--- config.mk ---
export PLATFORM = asap7
export DESIGN_NAME = nibble_accumulator
export DESIGN_NICKNAME = d
export VERILOG_FILES = /design/src/rtl/nibble_accumulator.sv
export SDC_FILE = /design/constraint.sdc
export NUM_CORES = 1
export LEC_CHECK = 0
export ABC_AREA = 1
export BUFFER_PORTS_ARGS = -buffer_cell BUFx2_ASAP7_75t_R
export CAP_MARGIN = 20
export CORE_UTILIZATION = 41
export CORNER = BC
export CTS_CLUSTER_DIAMETER = 40
export CTS_CLUSTER_SIZE = 30
export DETAILED_ROUTE_END_ITERATION = 12
export PLACE_DENSITY = 0.75
export SETUP_SLACK_MARGIN = 40.0
export SYNTH_ARGS = -nofsm -noshare
export SYNTH_HDL_FRONTEND = slang
export SYNTH_SLANG_ARGS = --single-unit
--- constraint.sdc ---
# times in ps, capacitances in fF
create_clock -name clk -period 160 [get_ports clk]
set_input_delay 16 -clock clk [delete_from_list [all_inputs] [get_ports clk]]
set_output_delay 16 -clock clk [all_outputs]
set_load 3 [all_outputs]
--- src/rtl/nibble_accumulator.sv ---
`default_nettype none
// ============================================================================
// Module   : nibble_accumulator
// Purpose  : Frame accumulator closing the loop around an external 4-bit
//            adder; reports per-frame sum, sticky overflow and beat count.
// Revision : 1.0  initial release
// ============================================================================
module nibble_accumulator #(
   parameter int MAX_ITEMS = 8
) (
   input  logic       clk,
   input  logic       rst_n,
   input  logic       in_valid,
   output logic       in_ready,
   input  logic [3:0] in_data,
   input  logic       in_last,
   output logic [3:0] add_a,
   output logic [3:0] add_b,
   input  logic [3:0] add_s,
   input  logic       add_c4,
   output logic       out_valid,
   input  logic       out_ready,
   output logic [3:0] out_sum,
   output logic       out_ovf,
   output logic [3:0] out_count
);

   localparam logic [0:0] c_st_acc    = 1'b0;
   localparam logic [0:0] c_st_done   = 1'b1;
   localparam logic [3:0] c_max_items = 4'(MAX_ITEMS);

   logic [0:0] r_state;
   logic [3:0] r_acc;
   logic       r_ovf;
   logic [3:0] r_cnt;

   logic       w_accept;
   logic [3:0] w_cnt_next;
   logic       w_close;

   // rst_n is active-high despite its name; hold off beats while it is set
   assign in_ready   = (r_state == c_st_acc) & ~rst_n;
   assign w_accept   = in_valid & in_ready;
   assign w_cnt_next = r_cnt + 4'd1;
   assign w_close    = in_last | (w_cnt_next == c_max_items);

   assign add_a     = r_acc;
   assign add_b     = (r_state == c_st_acc) ? in_data : 4'h0;

   assign out_valid = (r_state == c_st_done);
   assign out_sum   = r_acc;
   assign out_ovf   = r_ovf;
   assign out_count = r_cnt;

   always_ff @(posedge clk) begin
      if (rst_n) begin
         r_state <= c_st_acc;
         r_acc   <= 4'h0;
         r_ovf   <= 1'b0;
         r_cnt   <= 4'h0;
      end else begin
         case (r_state)
            c_st_acc: begin
               if (w_accept) begin
                  r_acc <= add_s;
                  r_ovf <= r_ovf | add_c4;
                  r_cnt <= w_cnt_next;
                  if (w_close) begin
                     r_state <= c_st_done;
                  end
               end
            end
            c_st_done: begin
               if (out_ready) begin
                  r_acc   <= 4'h0;
                  r_ovf   <= 1'b0;
                  r_cnt   <= 4'h0;
                  r_state <= c_st_acc;
               end
            end
            default: r_state <= c_st_acc;
         endcase
      end
   end

endmodule
`default_nettype wire

# ---- Yosys cells after proc, flatten, opt, wreduce, memory -nomap -nowiden
# Index checks and enable logic that the tools add are counted.
dict set report totals {
  word_cells 28
  output_inout_bits 19
  inputBits 14
  ff_bits 10
}
dict set report classes {
  muxes 13
  n_addsub 1
  n_eq_ne 3
  n_reduce_logical 1
  bitwise_logic 6
}
# operator count
set op_table {}
lappend op_table {{4-bit 2-to-1 mux} 4}
lappend op_table {{4-bit case mux with 2 select lines} 2}
lappend op_table {{1-bit 2-to-1 mux} 5}
lappend op_table {{4-bit by 1-bit adder with 4-bit output (second input constant)} 1}
lappend op_table {{4-bit == test (second input constant)} 1}
lappend op_table {{2-bit inequality test (second input constant)} 2}
lappend op_table {{1-bit case mux with 2 select lines} 2}
lappend op_table {{1-bit AND} 2}
lappend op_table {{1-bit NOT} 2}
lappend op_table {{1-bit bitwise OR} 2}
lappend op_table {{2-bit AND reduction} 1}

# ---- Longest topological paths before layout
# Gate-level depths: netlist (run 1).
dict set report logic_depth {
  word_depth 6
  mapped_depth 6
  ltp_nobuf 6
}

# ---- Worst setup path after synthesis (run 1)
# No wires, ideal clock.
dict set report synth_timing {
  kind {register -> register}
  start {reg r_state (netlist: out_valid)}
  end {reg r_cnt[3] (netlist: out_count[3])}
  path_slack_ps -4.3
  arrival_time_ps 154.1
  required_ps 149.8
  synth_period_minus_slack_ps 164.3
  setup_time_ps 10.2
  stages_incl_launch_ff 7
  path_buffers 0
  path_cell_list {DFFHQNx1 INVx6 NOR2x2 AOI21x1 INVx4 AOI21x1 NOR2x2}
}
dict set report synth_between {
  elab_chain_len 5
  elab_cells_between_ends 7
  classes_between {2 x eq/ne; 1 x mux; 3 x bitwise; 1 x reduce/logical}
}
# element line_no
set synth_rtl {}
lappend synth_rtl {{start, declared} 32} ;# logic [0:0] r_state;
lappend synth_rtl {{start signal, assigned} 57} ;# r_state <= c_st_acc;
lappend synth_rtl {{start signal, assigned} 69} ;# r_state <= c_st_done;
lappend synth_rtl {{start signal, assigned} 78} ;# r_state <= c_st_acc;
lappend synth_rtl {{1-bit NOT} -}
lappend synth_rtl {{1-bit AND} 42} ;# assign in_ready = (r_state == c_st_acc) & ~rst_n;
lappend synth_rtl {{net in_ready} 14} ;# output logic in_ready,
lappend synth_rtl {{1-bit AND} 43} ;# assign w_accept = in_valid & in_ready;
lappend synth_rtl {{2-bit inequality test (no source line)} -}
lappend synth_rtl {{2-bit AND reduction (no source line)} -}
lappend synth_rtl {{end signal, assigned} 67} ;# r_cnt <= w_cnt_next;
lappend synth_rtl {{end, declared} 35} ;# logic [3:0] r_cnt;
# The timed path passes the listed nets, and every way through them passes these cells.
# A chain may end at the register's enable or synchronous reset.

# ---- Worst setup path after layout (run 1)
dict set report layout_timing {
  start {reg r_state (netlist: out_valid)}
  end {reg r_cnt[3] (netlist: out_count[3])}
}
dict set report layout_between {
  elab_chain_len 5
  elab_cells_between_ends 7
  classes_between {2 x eq/ne; 1 x mux; 3 x bitwise; 1 x reduce/logical}
}
# element line_no
set layout_rtl {}
lappend layout_rtl {{1-bit NOT} -}
lappend layout_rtl {{1-bit AND} 42}
lappend layout_rtl {{1-bit AND} 43}
lappend layout_rtl {{2-bit inequality test (no source line)} -}
lappend layout_rtl {{2-bit AND reduction (no source line)} -}
# Several ways; a longest one is shown, not always the timed one.

==> reports/summary.md, run 1 <==
Counting every sink on the clock net gives 10. In this run, CTS created clock tree buffers numbering 3. Wire length of the first global-routing pass: 292 um. The endpoint identified for the worst register-to-register timing path is out_count[3]. The run gives 131 as the count of nets after finishing.

The share of cells above drive strength 1 is 0.543. The logs give 0 for the total count of hold-check failures in the final report and 43.8 sq um for the area of the die. For the peak supply drop, the log shows 0.00589 V. The die height works out to 6.62 um. The run gives 18 ps as the minimum setup slack among reg-to-reg paths. At the pin with the least slew margin, the transition time is 36.7 ps. The setup TNS after final layout is 0 ps, and the clock input transition at the sequential cells of the worst setup and hold paths is 16 ps. 0 antenna diodes ended up in the layout.

Summed over all instances, the cell type with the most area after synthesis is DFFHQNx1_ASAP7_75t_R. Timing would allow up to 7.04 GHz. In the routed design, unresolved DRC markers number 0.

The clock passes through at most 2 buffers. The portion of the clock cycle consumed by the worst path in the final layout is 0.887. By count the netlist is led by 16 x NAND2x1_ASAP7_75t_R, 12 x INVx1_ASAP7_75t_R, 10 x AOI21x1_ASAP7_75t_R, 10 x DFFHQNx1_ASAP7_75t_R, 5 x NOR2x1_ASAP7_75t_R. By instance count, the leading cell after synthesis is NAND2x1_ASAP7_75t_R. The aggregate global-route resource usage came out at 0.0542. After technology mapping, the gate count stands at 74. Setup clock skew after layout: 1.84 ps.

Deepest level of the CTS H-tree: 1. In this run the horizontal extent of the chip is 6.62 um. The count of nets left with antenna violations once routing finished came out at 0. The logs give 0.262 mW for the post-layout total power and 33 for the I/O pin count. The routed design has 170 um of wire.

The tools report the arrival time at the worst endpoint as 170 ps. Counting instances, the worst hold path has a depth of 3. At the worst endpoint, the required time is 188 ps. Setup violations remaining at the end of the flow were counted as 0.

The finished cells cover 13.3 sq um. The run gives 0 as the count of pins over their slew limit. The share of Yosys cell area claimed by the top area cell type works out to 0.333. The top fanout value on the critical path works out to 6. Dividing the detail-routed via count by the number of cells gives 4.61. The path with the worst hold slack has its endpoint at add_a[2].

For the count of max-cap constraint violations, the log shows 0. Routability-driven placement finished with a final weighted congestion of 0.476. The quantity of I/O buffers inserted on ports works out to 32. The flow ran to the end, and the final reports show no timing, DRC or antenna violations.

For the pin count of the biggest net entering global routing, the log shows 9. Each instance of the synthesized netlist takes up on average 0.118 sq um. The power per cell area is 19700 nW/um^2, and the flop and latch count out of synthesis is 10.

STA classifies the critical path startpoint as a register. The area of the multi-input gates is 4.43 sq um, and the post-synthesis sequential area ratio is 0.333. The number of distinct library cell variants in the gate-level netlist after synthesis was 15; the number of cell rows was 16. The path category of the worst min-delay check was in -> reg. The overall via count from detail_route is 683. By startpoint and endpoint, the worst setup path is classified as reg -> reg.

The total iterations of the first detailed-routing run was 2. The tools report the count of warnings emitted by yosys as 1. In the final layout, flip-flops and latches occupy 2.93 sq um. The number of design-rule violations left by the first detailed-router iteration is 1, and the cell area after technology mapping is 8.75 sq um. The number of nets handed over by synthesis was 88. The analysis attributes to cell leakage a power of 8.60 nW. The post-synthesis async set-or-reset flop share came out at 0.

Main flop type after synthesis: DFFHQNx1_ASAP7_75t_R. The detail-routed net length per standard cell works out to 1.15 um. The cell area after placement was 11.8 sq um; the logic depth of the worst register-to-register path was 7. Yosys attributes the largest share of cell area to DFFHQNx1_ASAP7_75t_R 33%, NAND2x1_ASAP7_75t_R 16%, AOI21x1_ASAP7_75t_R 13%, INVx1_ASAP7_75t_R 6.0%, OAI21x1_ASAP7_75t_R 5.3%. For the finished layout, the period the worst path requires is 142 ps. The kind of end point of the critical path is a register.

The tools report the reg-to-reg critical path startpoint as out_valid. After filler insertion, the fill cell instance count of the layout stands at 111. The clock root buffer is BUFx2_ASAP7_75t_R.

Setup repair after global routing could not meet its margin everywhere. The number of global-route vias before repair was 736. The tools report the effective utilization at floorplan as 0.441. TritonCTS built the clock tree. In this run the standard cell core region covers 19.8 sq um.

The clock latency on the worst-skew pair was 30 ps; the normalized max-slew margin was 0.885. Global routing finished with a remaining overflow of 0. Once detailed placement completed, the half-perimeter wirelength came to 140 um. The startpoint identified for the worst hold timing path is add_s[2].

The area growth from synthesis to layout is 52.0%.
-- cell families (layout without fill, tap and decap cells) --
group	after synthesis	after routing	share of synthesized area
xor+xnor	1	1	0.0183
simple gates	27	27	0.283
buf+inv	21	63	0.167
compound gates	15	15	0.198
flops	10	10	0.333
-- cell usage in the layout, fill, tap and decap left out, drive strengths merged --
cell	instances
DFFHQN	10
NOR2	7
XNOR2	1
NAND2	16
AOI21	10
OA21	1
BUF	47
INV	16
OAI21	4
AND2	4
-- final cells by class --
class	count	share of cell area
tap	32	0.0702
sequential	10	0.220
clock buffer	4	0.0252
inverter	16	0.0669
timing repair buffer	43	0.284
multi-input combinational	43	0.333
-- worst max-delay path by stage --
stage,startpoint,endpoint,slack (ps),depth (start not counted)
final,out_valid,out_count[3],18,7
after global routing,out_valid,out_count[3],14,7
after CTS,out_valid,in_ready,19,3
after detailed placement,out_valid,out_count[3],14,6
after global placement,out_valid,out_count[3],17,6
after floorplan,out_valid,out_count[3],-0.2,6
-- critical path, cell delays in order (launching register included) --
cell	delay (ps)
DFFHQNx2_ASAP7_75t_R	57
INVx6_ASAP7_75t_R	11
NOR2x2_ASAP7_75t_R	11
AOI21x1_ASAP7_75t_R	14
BUFx6f_ASAP7_75t_R	18
INVx5_ASAP7_75t_R	7
AOI21x1_ASAP7_75t_R	12
NOR2x2_ASAP7_75t_R	8
-- sequential cells by signal (all words and copies together), names as in the netlist --
name / count
out_valid: 1
out_ovf: 1
out_count: 4
add_a: 4
-- layer usage --
layer	wire, um	vias up	part of all wire	track usage
M7	0	-	0	0
M4	22	19	0.13	0.0431
M3	76	41	0.45	0.0988
M1	-	299	-	-
M5	12	0	0.071	0.0311
M6	0	0	0	0
M2	59	324	0.35	0.0961
-- metrics by stage --
step / worst slack [ps] / std cells / utilization / hold slack [ps]
after floorplan: -0.210 / 74 / - / 18.8
after global placement: 16.9 / 136 / 0.593 / 31.8
after detailed placement: 14.3 / 136 / 0.593 / 31.7
after CTS: 19.0 / 147 / 0.664 / 0.597
after global routing: 14.4 / 148 / 0.671 / 0.272
final: 18.1 / 148 / 0.671 / 1.33
-- report_power, final --
part | switching (mW) | internal, mW | leakage, nW
Clock | 0.0351 | 0.0401 | 0.217
Sequential | 0.00348 | 0.100 | 1.68
Combinational | 0.0412 | 0.0419 | 6.70
Total | 0.0798 | 0.182 | 8.60
-- timing repair --
action / in CTS / in global routing
hold buffers: 1 / 1
cloned: 1 / 0
setup endpoints to repair: 18 / 18
pin swaps: 7 / 2
endpoints found under the hold margin: 1 / 1
resized for setup: 16 / 1
setup buffers: 5 / 0
No activity file was read; power rests on OpenSTA's default activity.
==> run 2, diff against run 1 <==
--- a/config.mk
+++ b/config.mk
@@ -14,6 +14,7 @@
 export CTS_CLUSTER_SIZE = 30
 export DETAILED_ROUTE_END_ITERATION = 12
 export PLACE_DENSITY = 0.75
+export REMOVE_ABC_BUFFERS = 1
 export SETUP_SLACK_MARGIN = 40.0
 export SYNTH_ARGS = -nofsm -noshare
 export SYNTH_HDL_FRONTEND = slang
==> constraint.sdc (replaced) <==
# times in ps, capacitances in fF
create_clock -name clk -period 160 [get_ports clk]
set_input_delay 16 -clock clk [delete_from_list [all_inputs] [get_ports clk]]
set_output_delay 16 -clock clk [all_outputs]
set_load 5 [all_outputs]
==> run 2 against run 1 <==
Compared with the run above:
- sequential share of layout area shrank 0.75 points
- cell count increased by 2.7%
- global-route usage fell by 0.29 points
- critical path type unchanged
- worst setup slack better by 0.51 ps
- via count increased by 5.9%
- utilization increased by 2.4 points
- routed wire length increased by 2.4%
- die area unchanged
- fmax up 0.36%
- first-iteration DRC count up 100%
==> reports/summary.md, run 2 (synthesis results as in run 1) <==
At the end of the flow, the number of nets in the layout was 136. For the deepest level of the CTS H-tree, the log shows 1. The floorplan step set the die height to 6.62 um. Across the routed clock network, the largest skew measured is 1.45 ps. Of all nets on the critical path, the largest fanout is 5. The antenna diode instance count is 0, and the final RePlAce weighted congestion is 0.495. In this run, the number of DRC markers left after iteration 0 of detailed routing was 2.

Post-DP HPWL: 138 um. The portion of the clock cycle consumed by the worst path in the final layout was 0.884. On the critical path the largest part of the delay comes from buffers and inverters. The initialized floorplan defines 16 standard-cell rows.

Data on the critical path is required at its endpoint by 187 ps. Counting the buffers created by CTS gives 3. The clock latency on the worst-skew pair is 29 ps.

In the layout the commonest cells are 28 x BUFx2_ASAP7_75t_R, 18 x BUFx3_ASAP7_75t_R, 11 x NAND2x1_ASAP7_75t_R, 10 x AOI21x1_ASAP7_75t_R. Aggregate global-route resource usage: 0.0513. The logs give 0.915 for the normalized max-slew margin and 0.00440 V for the peak supply drop. The synthesis-to-layout area growth was 57.3%; the M2 layer usage reported by global route was 0.0876. For the final setup violation count, the log shows 0.

Setup repair after global routing could not meet its margin everywhere. The worst setup path is launched from a register. The total iterations of the first detailed-routing run came out at 2. Once placement finished, the instance area stood at 11.8 sq um.

For the area of the core, the log shows 19.8 sq um. For the final instance area, the log shows 13.8 sq um. TritonCTS built the clock tree.

From left edge to right edge, the die measures 6.62 um. The share of cells above drive strength 1 was 0.600. The most frequent standard cell in the layout excluding fill and tap cells is BUFx2_ASAP7_75t_R. The tools report the area of the die as 43.8 sq um. The layer flagged by global routing as most heavily used is M3. The arrival time at the worst endpoint was 169 ps. The critical path buffer and inverter count works out to 4. Cell with the biggest individual delay on the critical path: DFFHQNx2_ASAP7_75t_R. The run gives 0 as the number of routed nets with antenna violations.

The maximum clock path buffer count was 2; the detailed-route vias per instance was 4.76. The total count of hold-check failures in the final report was 0. The maximum clock rate is 7.07 GHz. In this design, the stage delay of the slowest critical-path cell is 45 ps. For the setup TNS after final layout, the log shows 0 ps.

The count of pins over their slew limit was 0. The setup path with the least slack is of type reg -> reg. For the finished layout, the period the worst path requires is 141 ps.

Entering global routing, the biggest net connects 9 pins. Overall via count from detail_route: 723. After detailed routing, the total wire length is 174 um.

The kind of end point of the critical path is a register. The global-route M4 utilization came out at 0.0402. The post-layout worst setup margin came out at 18.6 ps. The worst hold margin was 1.81 ps; the worst slack at placement was 11.7 ps. Summed over all layers, the global routing overflow is 0. The power per cell area was 18400 nW/um^2.

The quantity of I/O buffers inserted on ports is 32, and the slew of the pin with the lowest slew margin is 27.3 ps. The leakage power is 9.34 nW. The first global-routing pass estimated 278 um of wire. The signal on the critical path passes through BUFx6f > INVx6 > NOR2x2 > AOI21x1 > BUFx3 > INVx4 > AOI21x1 > NOR2x2.

The number of global-route vias before repair is 713, and the detailed-route DRC error count is 0. The M3 track utilization from global routing was 0.0966; the I/O pin count was 33. The effective utilization at floorplan came out at 0.441. The clock root buffer is BUFx2_ASAP7_75t_R. The number of sinks driven by the clock tree is 10, and the count of max-cap constraint violations is 0.

In this run the worst hold path is classified as in -> reg. The run finished with clean final reports. Dividing the detail-routed wire length by the instance count gives 1.14 um. Clock input transition at the sequential cells of the worst setup and hold paths: 14 ps.
==> run 2: cell types whose count changed in the layout (fill, tap and decap cells not counted), sizes merged <==
cell  previous run  this run
BUF             47        51
==> run 2: where the power goes <==
part | internal, mW | switching, mW
sequential | 0.101 | 0.00278
combinational | 0.0431 | 0.0507
clock | 0.0253 | 0.0314
==> run 2: area by class of cell <==
type | instances | area, sq um
Multi-Input combinational cell | 43 | 4.67
Sequential cell | 10 | 2.93
Inverter | 16 | 0.919
Tap cell | 32 | 0.933
Timing Repair Buffer | 48 | 4.10
Fill cell | 125 | 6.07
Clock buffer | 3 | 0.219
==> run 2: per-layer routing <==
| layer | wire (um) | vias to the layer above |
|---|---|---|
| M1 | - | 308 |
| M2 | 60 | 351 |
| M3 | 79 | 44 |
| M4 | 19 | 20 |
| M5 | 14 | 0 |
| M6 | 0 | 0 |
| M7 | 0 | - |
==> run 2: what timing repair did <==
| item | 4_1_cts | 5_1_grt |
|---|---|---|
| resized for setup | 16 | 10 |
| setup endpoints to repair | 18 | 21 |
| pin swaps | 9 | 7 |
| hold buffers | 0 | 3 |
| hold endpoints to repair | 0 | 3 |
| setup buffers | 7 | 1 |
==> run 2: worst min-delay path, stage by stage <==
cell	delay [ps]
BUFx2_ASAP7_75t_R	11
NAND2x1_ASAP7_75t_R	9
AOI21x1_ASAP7_75t_R	7
==> run 2: path summary, 6_finish.rpt <==
path,from,endpoint,slack [ps],cells past startpoint
worst max-delay path,out_valid,out_count[3],19,8
worst min-delay path,add_s[3],add_a[3],2,3
worst max register to register,out_valid,out_count[3],19,8
worst min register to register,out_ovf,out_ovf,36,1
==> run 2: per-stage QoR <==
stage / util / power (mW) / std cells
6_report: 0.694 / 0.254 / 152
5_1_grt: 0.694 / 0.263 / 152
4_1_cts: 0.660 / 0.250 / 148
3_5_place_dp: 0.597 / 0.183 / 138
3_3_place_gp: 0.597 / 0.183 / 138
2_1_floorplan: - / 0.155 / 69
==> run 3, diff against run 2 <==
--- a/config.mk
+++ b/config.mk
@@ -13,7 +13,7 @@
 export CTS_CLUSTER_DIAMETER = 40
 export CTS_CLUSTER_SIZE = 30
 export DETAILED_ROUTE_END_ITERATION = 12
-export PLACE_DENSITY = 0.75
+export PLACE_DENSITY_LB_ADDON = 0.15
 export REMOVE_ABC_BUFFERS = 1
 export SETUP_SLACK_MARGIN = 40.0
 export SYNTH_ARGS = -nofsm -noshare
==> run 3 against run 2 <==
Compared with the run above:
- sequential power is essentially flat
- largest cell class unchanged
- utilization decreased by 0.51 points
- fmax is 0.20% lower
- worst setup slack got worse by 0.29 ps
- global-route usage is 0.43 points higher
- first-iteration DRC count increased to 4.5 times the previous value
- sequential share of layout area grew 0.16 points
- via count fell by 0.83%
- total power rose by 0.40%
- cell count is 2.0% lower
- clock power about the same
- highest routed layer unchanged
==> reports/summary.md, run 3 (synthesis results as in run 1) <==
The net count of the finished layout is 133. For this block, the initial DRC count from the detailed router was 9. 0 antenna diodes ended up in the layout.

The total overflow left after global routing is 0. The delay of the slowest cell on the worst path came out at 47 ps. The wire length of the first global-routing pass is 304 um. The tools report the post-DP HPWL as 142 um. The kind of cell adding the most delay to the critical path is buffers and inverters. Final routed wirelength across all metal layers: 181 um. For the area of the multi-input gates, the log shows 4.55 sq um. The area of the die is 43.8 sq um, and the power per cell area is 18700 nW/um^2.

Portion of the clock cycle consumed by the worst path in the final layout: 0.886. Leaving out fill and tap cells, the most frequent cells in the layout are 27 x BUFx2_ASAP7_75t_R, 13 x NAND2x1_ASAP7_75t_R, 11 x BUFx3_ASAP7_75t_R, 10 x INVx1_ASAP7_75t_R, 10 x AOI21x1_ASAP7_75t_R. In the routed design, unresolved DRC markers number 0.

The tools report the count of pins over their slew limit as 0. The flow ran to the end, and the final reports show no timing, DRC or antenna violations. Once detail routing completed, the nets flagged for antenna violations numbered 0. Clock-pin slew was measured on the worst setup and hold paths at 14 ps. Entering global routing, the biggest net connects 9 pins. Relative to the synthesized area, the layout overhead comes to 56.2%.

The logs give 0.689 for the final design utilization and 0 for the total count of hold-check failures in the final report. TritonCTS built the clock tree. The critical path is of the reg -> reg type.

Data arrives at the worst endpoint at 170 ps. The top fanout value on the critical path is 6, and the count of max-cap constraint violations is 0. The tools report the kind of end point of the critical path as a register. 33 I/O pins were placed. The tools report the capture point of the worst reg-to-reg path as out_count[3]. The run gives 0 as the hold buffer count at CTS.

Fill cells in the final layout number 107. The critical path goes through BUFx6f > INVx6 > NOR2x2 > AOI21x1 > BUFx6f > INVx5 > AOI21x1 > NOR2x2. The logs give 0.0556 for the aggregate global-route resource usage and 9.38 nW for the leakage power. The routed length on M4 was 20 um.

For the pin with the worst max-slew slack, the measured transition is 27.4 ps. The cell area after placement was 11.8 sq um. In this run the standard cell core region covers 19.8 sq um. In this run the worst setup path terminates at out_count[3].

After detailed routing, the number of vias per cell comes to 4.81. The run gives 16 as the number of cell rows. The tools report the number of sinks driven by the clock tree as 10. Kind of start point of the critical path: a register.

On the final layout, the worst clock skew is 1.69 ps. After routing the design area is 13.7 sq um. The deepest level of the CTS H-tree was 1.

The critical path buffer and inverter count was 4. The number of global-route vias before repair was 778; the number of clock buffers inserted by TritonCTS was 3. The critical path crosses 8 cells after its start point. The detailed router placed 717 vias in this run.

The total iterations of the first detailed-routing run is 2, and the clock latency on the worst-skew pair is 29 ps. Clock tree synthesis selected as its root buffer the cell BUFx2_ASAP7_75t_R. Share of cells above drive strength 1: 0.564.

The most frequent standard cell in the layout excluding fill and tap cells is BUFx2_ASAP7_75t_R. The minimum setup slack among reg-to-reg paths came out at 18 ps. The shortest clock period the worst path allows after layout works out to 142 ps. Setup repair after global routing could not meet its margin everywhere.

Port buffering added 32 buffers. The sequential cells in the finished layout cover a total of 2.93 sq um. The data required time at the worst endpoint came out at 188 ps. Prior to clock tree synthesis, the placed netlist has a worst setup slack of 9.19 ps.

The path class of the tightest hold or removal check is in -> reg. For the normalized max-slew margin, the log shows 0.914. The final RePlAce weighted congestion is 0.493, and the maximum clock rate is 7.06 GHz. The die height was 6.62 um; the post-layout total power was 0.255 mW.

Reg-to-reg critical path startpoint: out_valid. After detailed routing, the wire length on M2 is 55 um. IR analysis of the VDD net gives a maximum drop of 0.00677 V.

Logic depth of the worst register-to-register path: 8. The effective utilization at floorplan is 0.441. Dividing the detail-routed wire length by the instance count gives 1.21 um. The source of the critical timing path was out_valid.

The logs give 2 for the maximum clock path buffer count and 18.3 ps for the post-layout worst setup margin. Setup violations remaining at the end of the flow were counted as 0. The die is 6.62 um wide.

The routed design uses 92 um of M3 wire. For this design, the slowest cell found on the critical path is DFFHQNx2_ASAP7_75t_R.
==> run 3: worst min-delay path by stage <==
stage,startpoint,end,cells after the start
2_1_floorplan,rst_n,add_a[0],1
3_3_place_gp,add_c4,out_ovf,3
3_5_place_dp,add_c4,out_ovf,3
4_1_cts,add_c4,out_ovf,3
5_1_grt,add_s[2],add_a[2],3
6_report,add_c4,out_ovf,3
==> run 3: per-stage QoR <==
stage | hold WS (ps) | setup TNS [ps] | std cells
2_1_floorplan | 10.7 | -39.4 | 69
3_3_place_gp | 34.1 | 0 | 138
3_5_place_dp | 34.1 | 0 | 138
4_1_cts | 2.21 | 0 | 147
5_1_grt | 1.20 | 0 | 149
6_report | 1.75 | 0 | 149
==> run 3: what timing repair did <==
item / in CTS / in global routing
setup endpoints to repair: 18 / 19
setup buffers: 6 / 2
pin swaps: 2 / 8
resized for setup: 23 / 6
==> run 3: worst register-to-register path, delay by kind of cell (launching register included) <==
| kind | cells | stage delay, ps |
|---|---|---|
| and+or+nand+nor | 2 | 17 |
| AOI/OAI and AO/OA | 2 | 27 |
| DFF | 1 | 47 |
| buffers and inverters | 4 | 50 |
==> run 3: where the power goes <==
group / leakage (nW) / switching (mW) / internal, mW
Clock: 0.130 / 0.0312 / 0.0253
Sequential: 1.68 / 0.00295 / 0.101
Combinational: 7.57 / 0.0506 / 0.0442
==> run 3: per-layer routing <==
metal	vias to the layer above	track usage	part of all wire
M1	302	-	-
M2	353	0.0868	0.30
M3	41	0.117	0.51
M4	21	0.0471	0.11
M5	0	0.0221	0.066
M6	0	0	0
M7	-	0	0
==> run 3: cell type report <==
| class | count | share of cell area |
|---|---|---|
| repair buffers | 45 | 0.303 |
| flip-flops and latches | 10 | 0.215 |
| multi-input cells | 43 | 0.333 |
| well taps | 32 | 0.0683 |
| inverters | 16 | 0.0651 |
| clock buffers | 3 | 0.0160 |
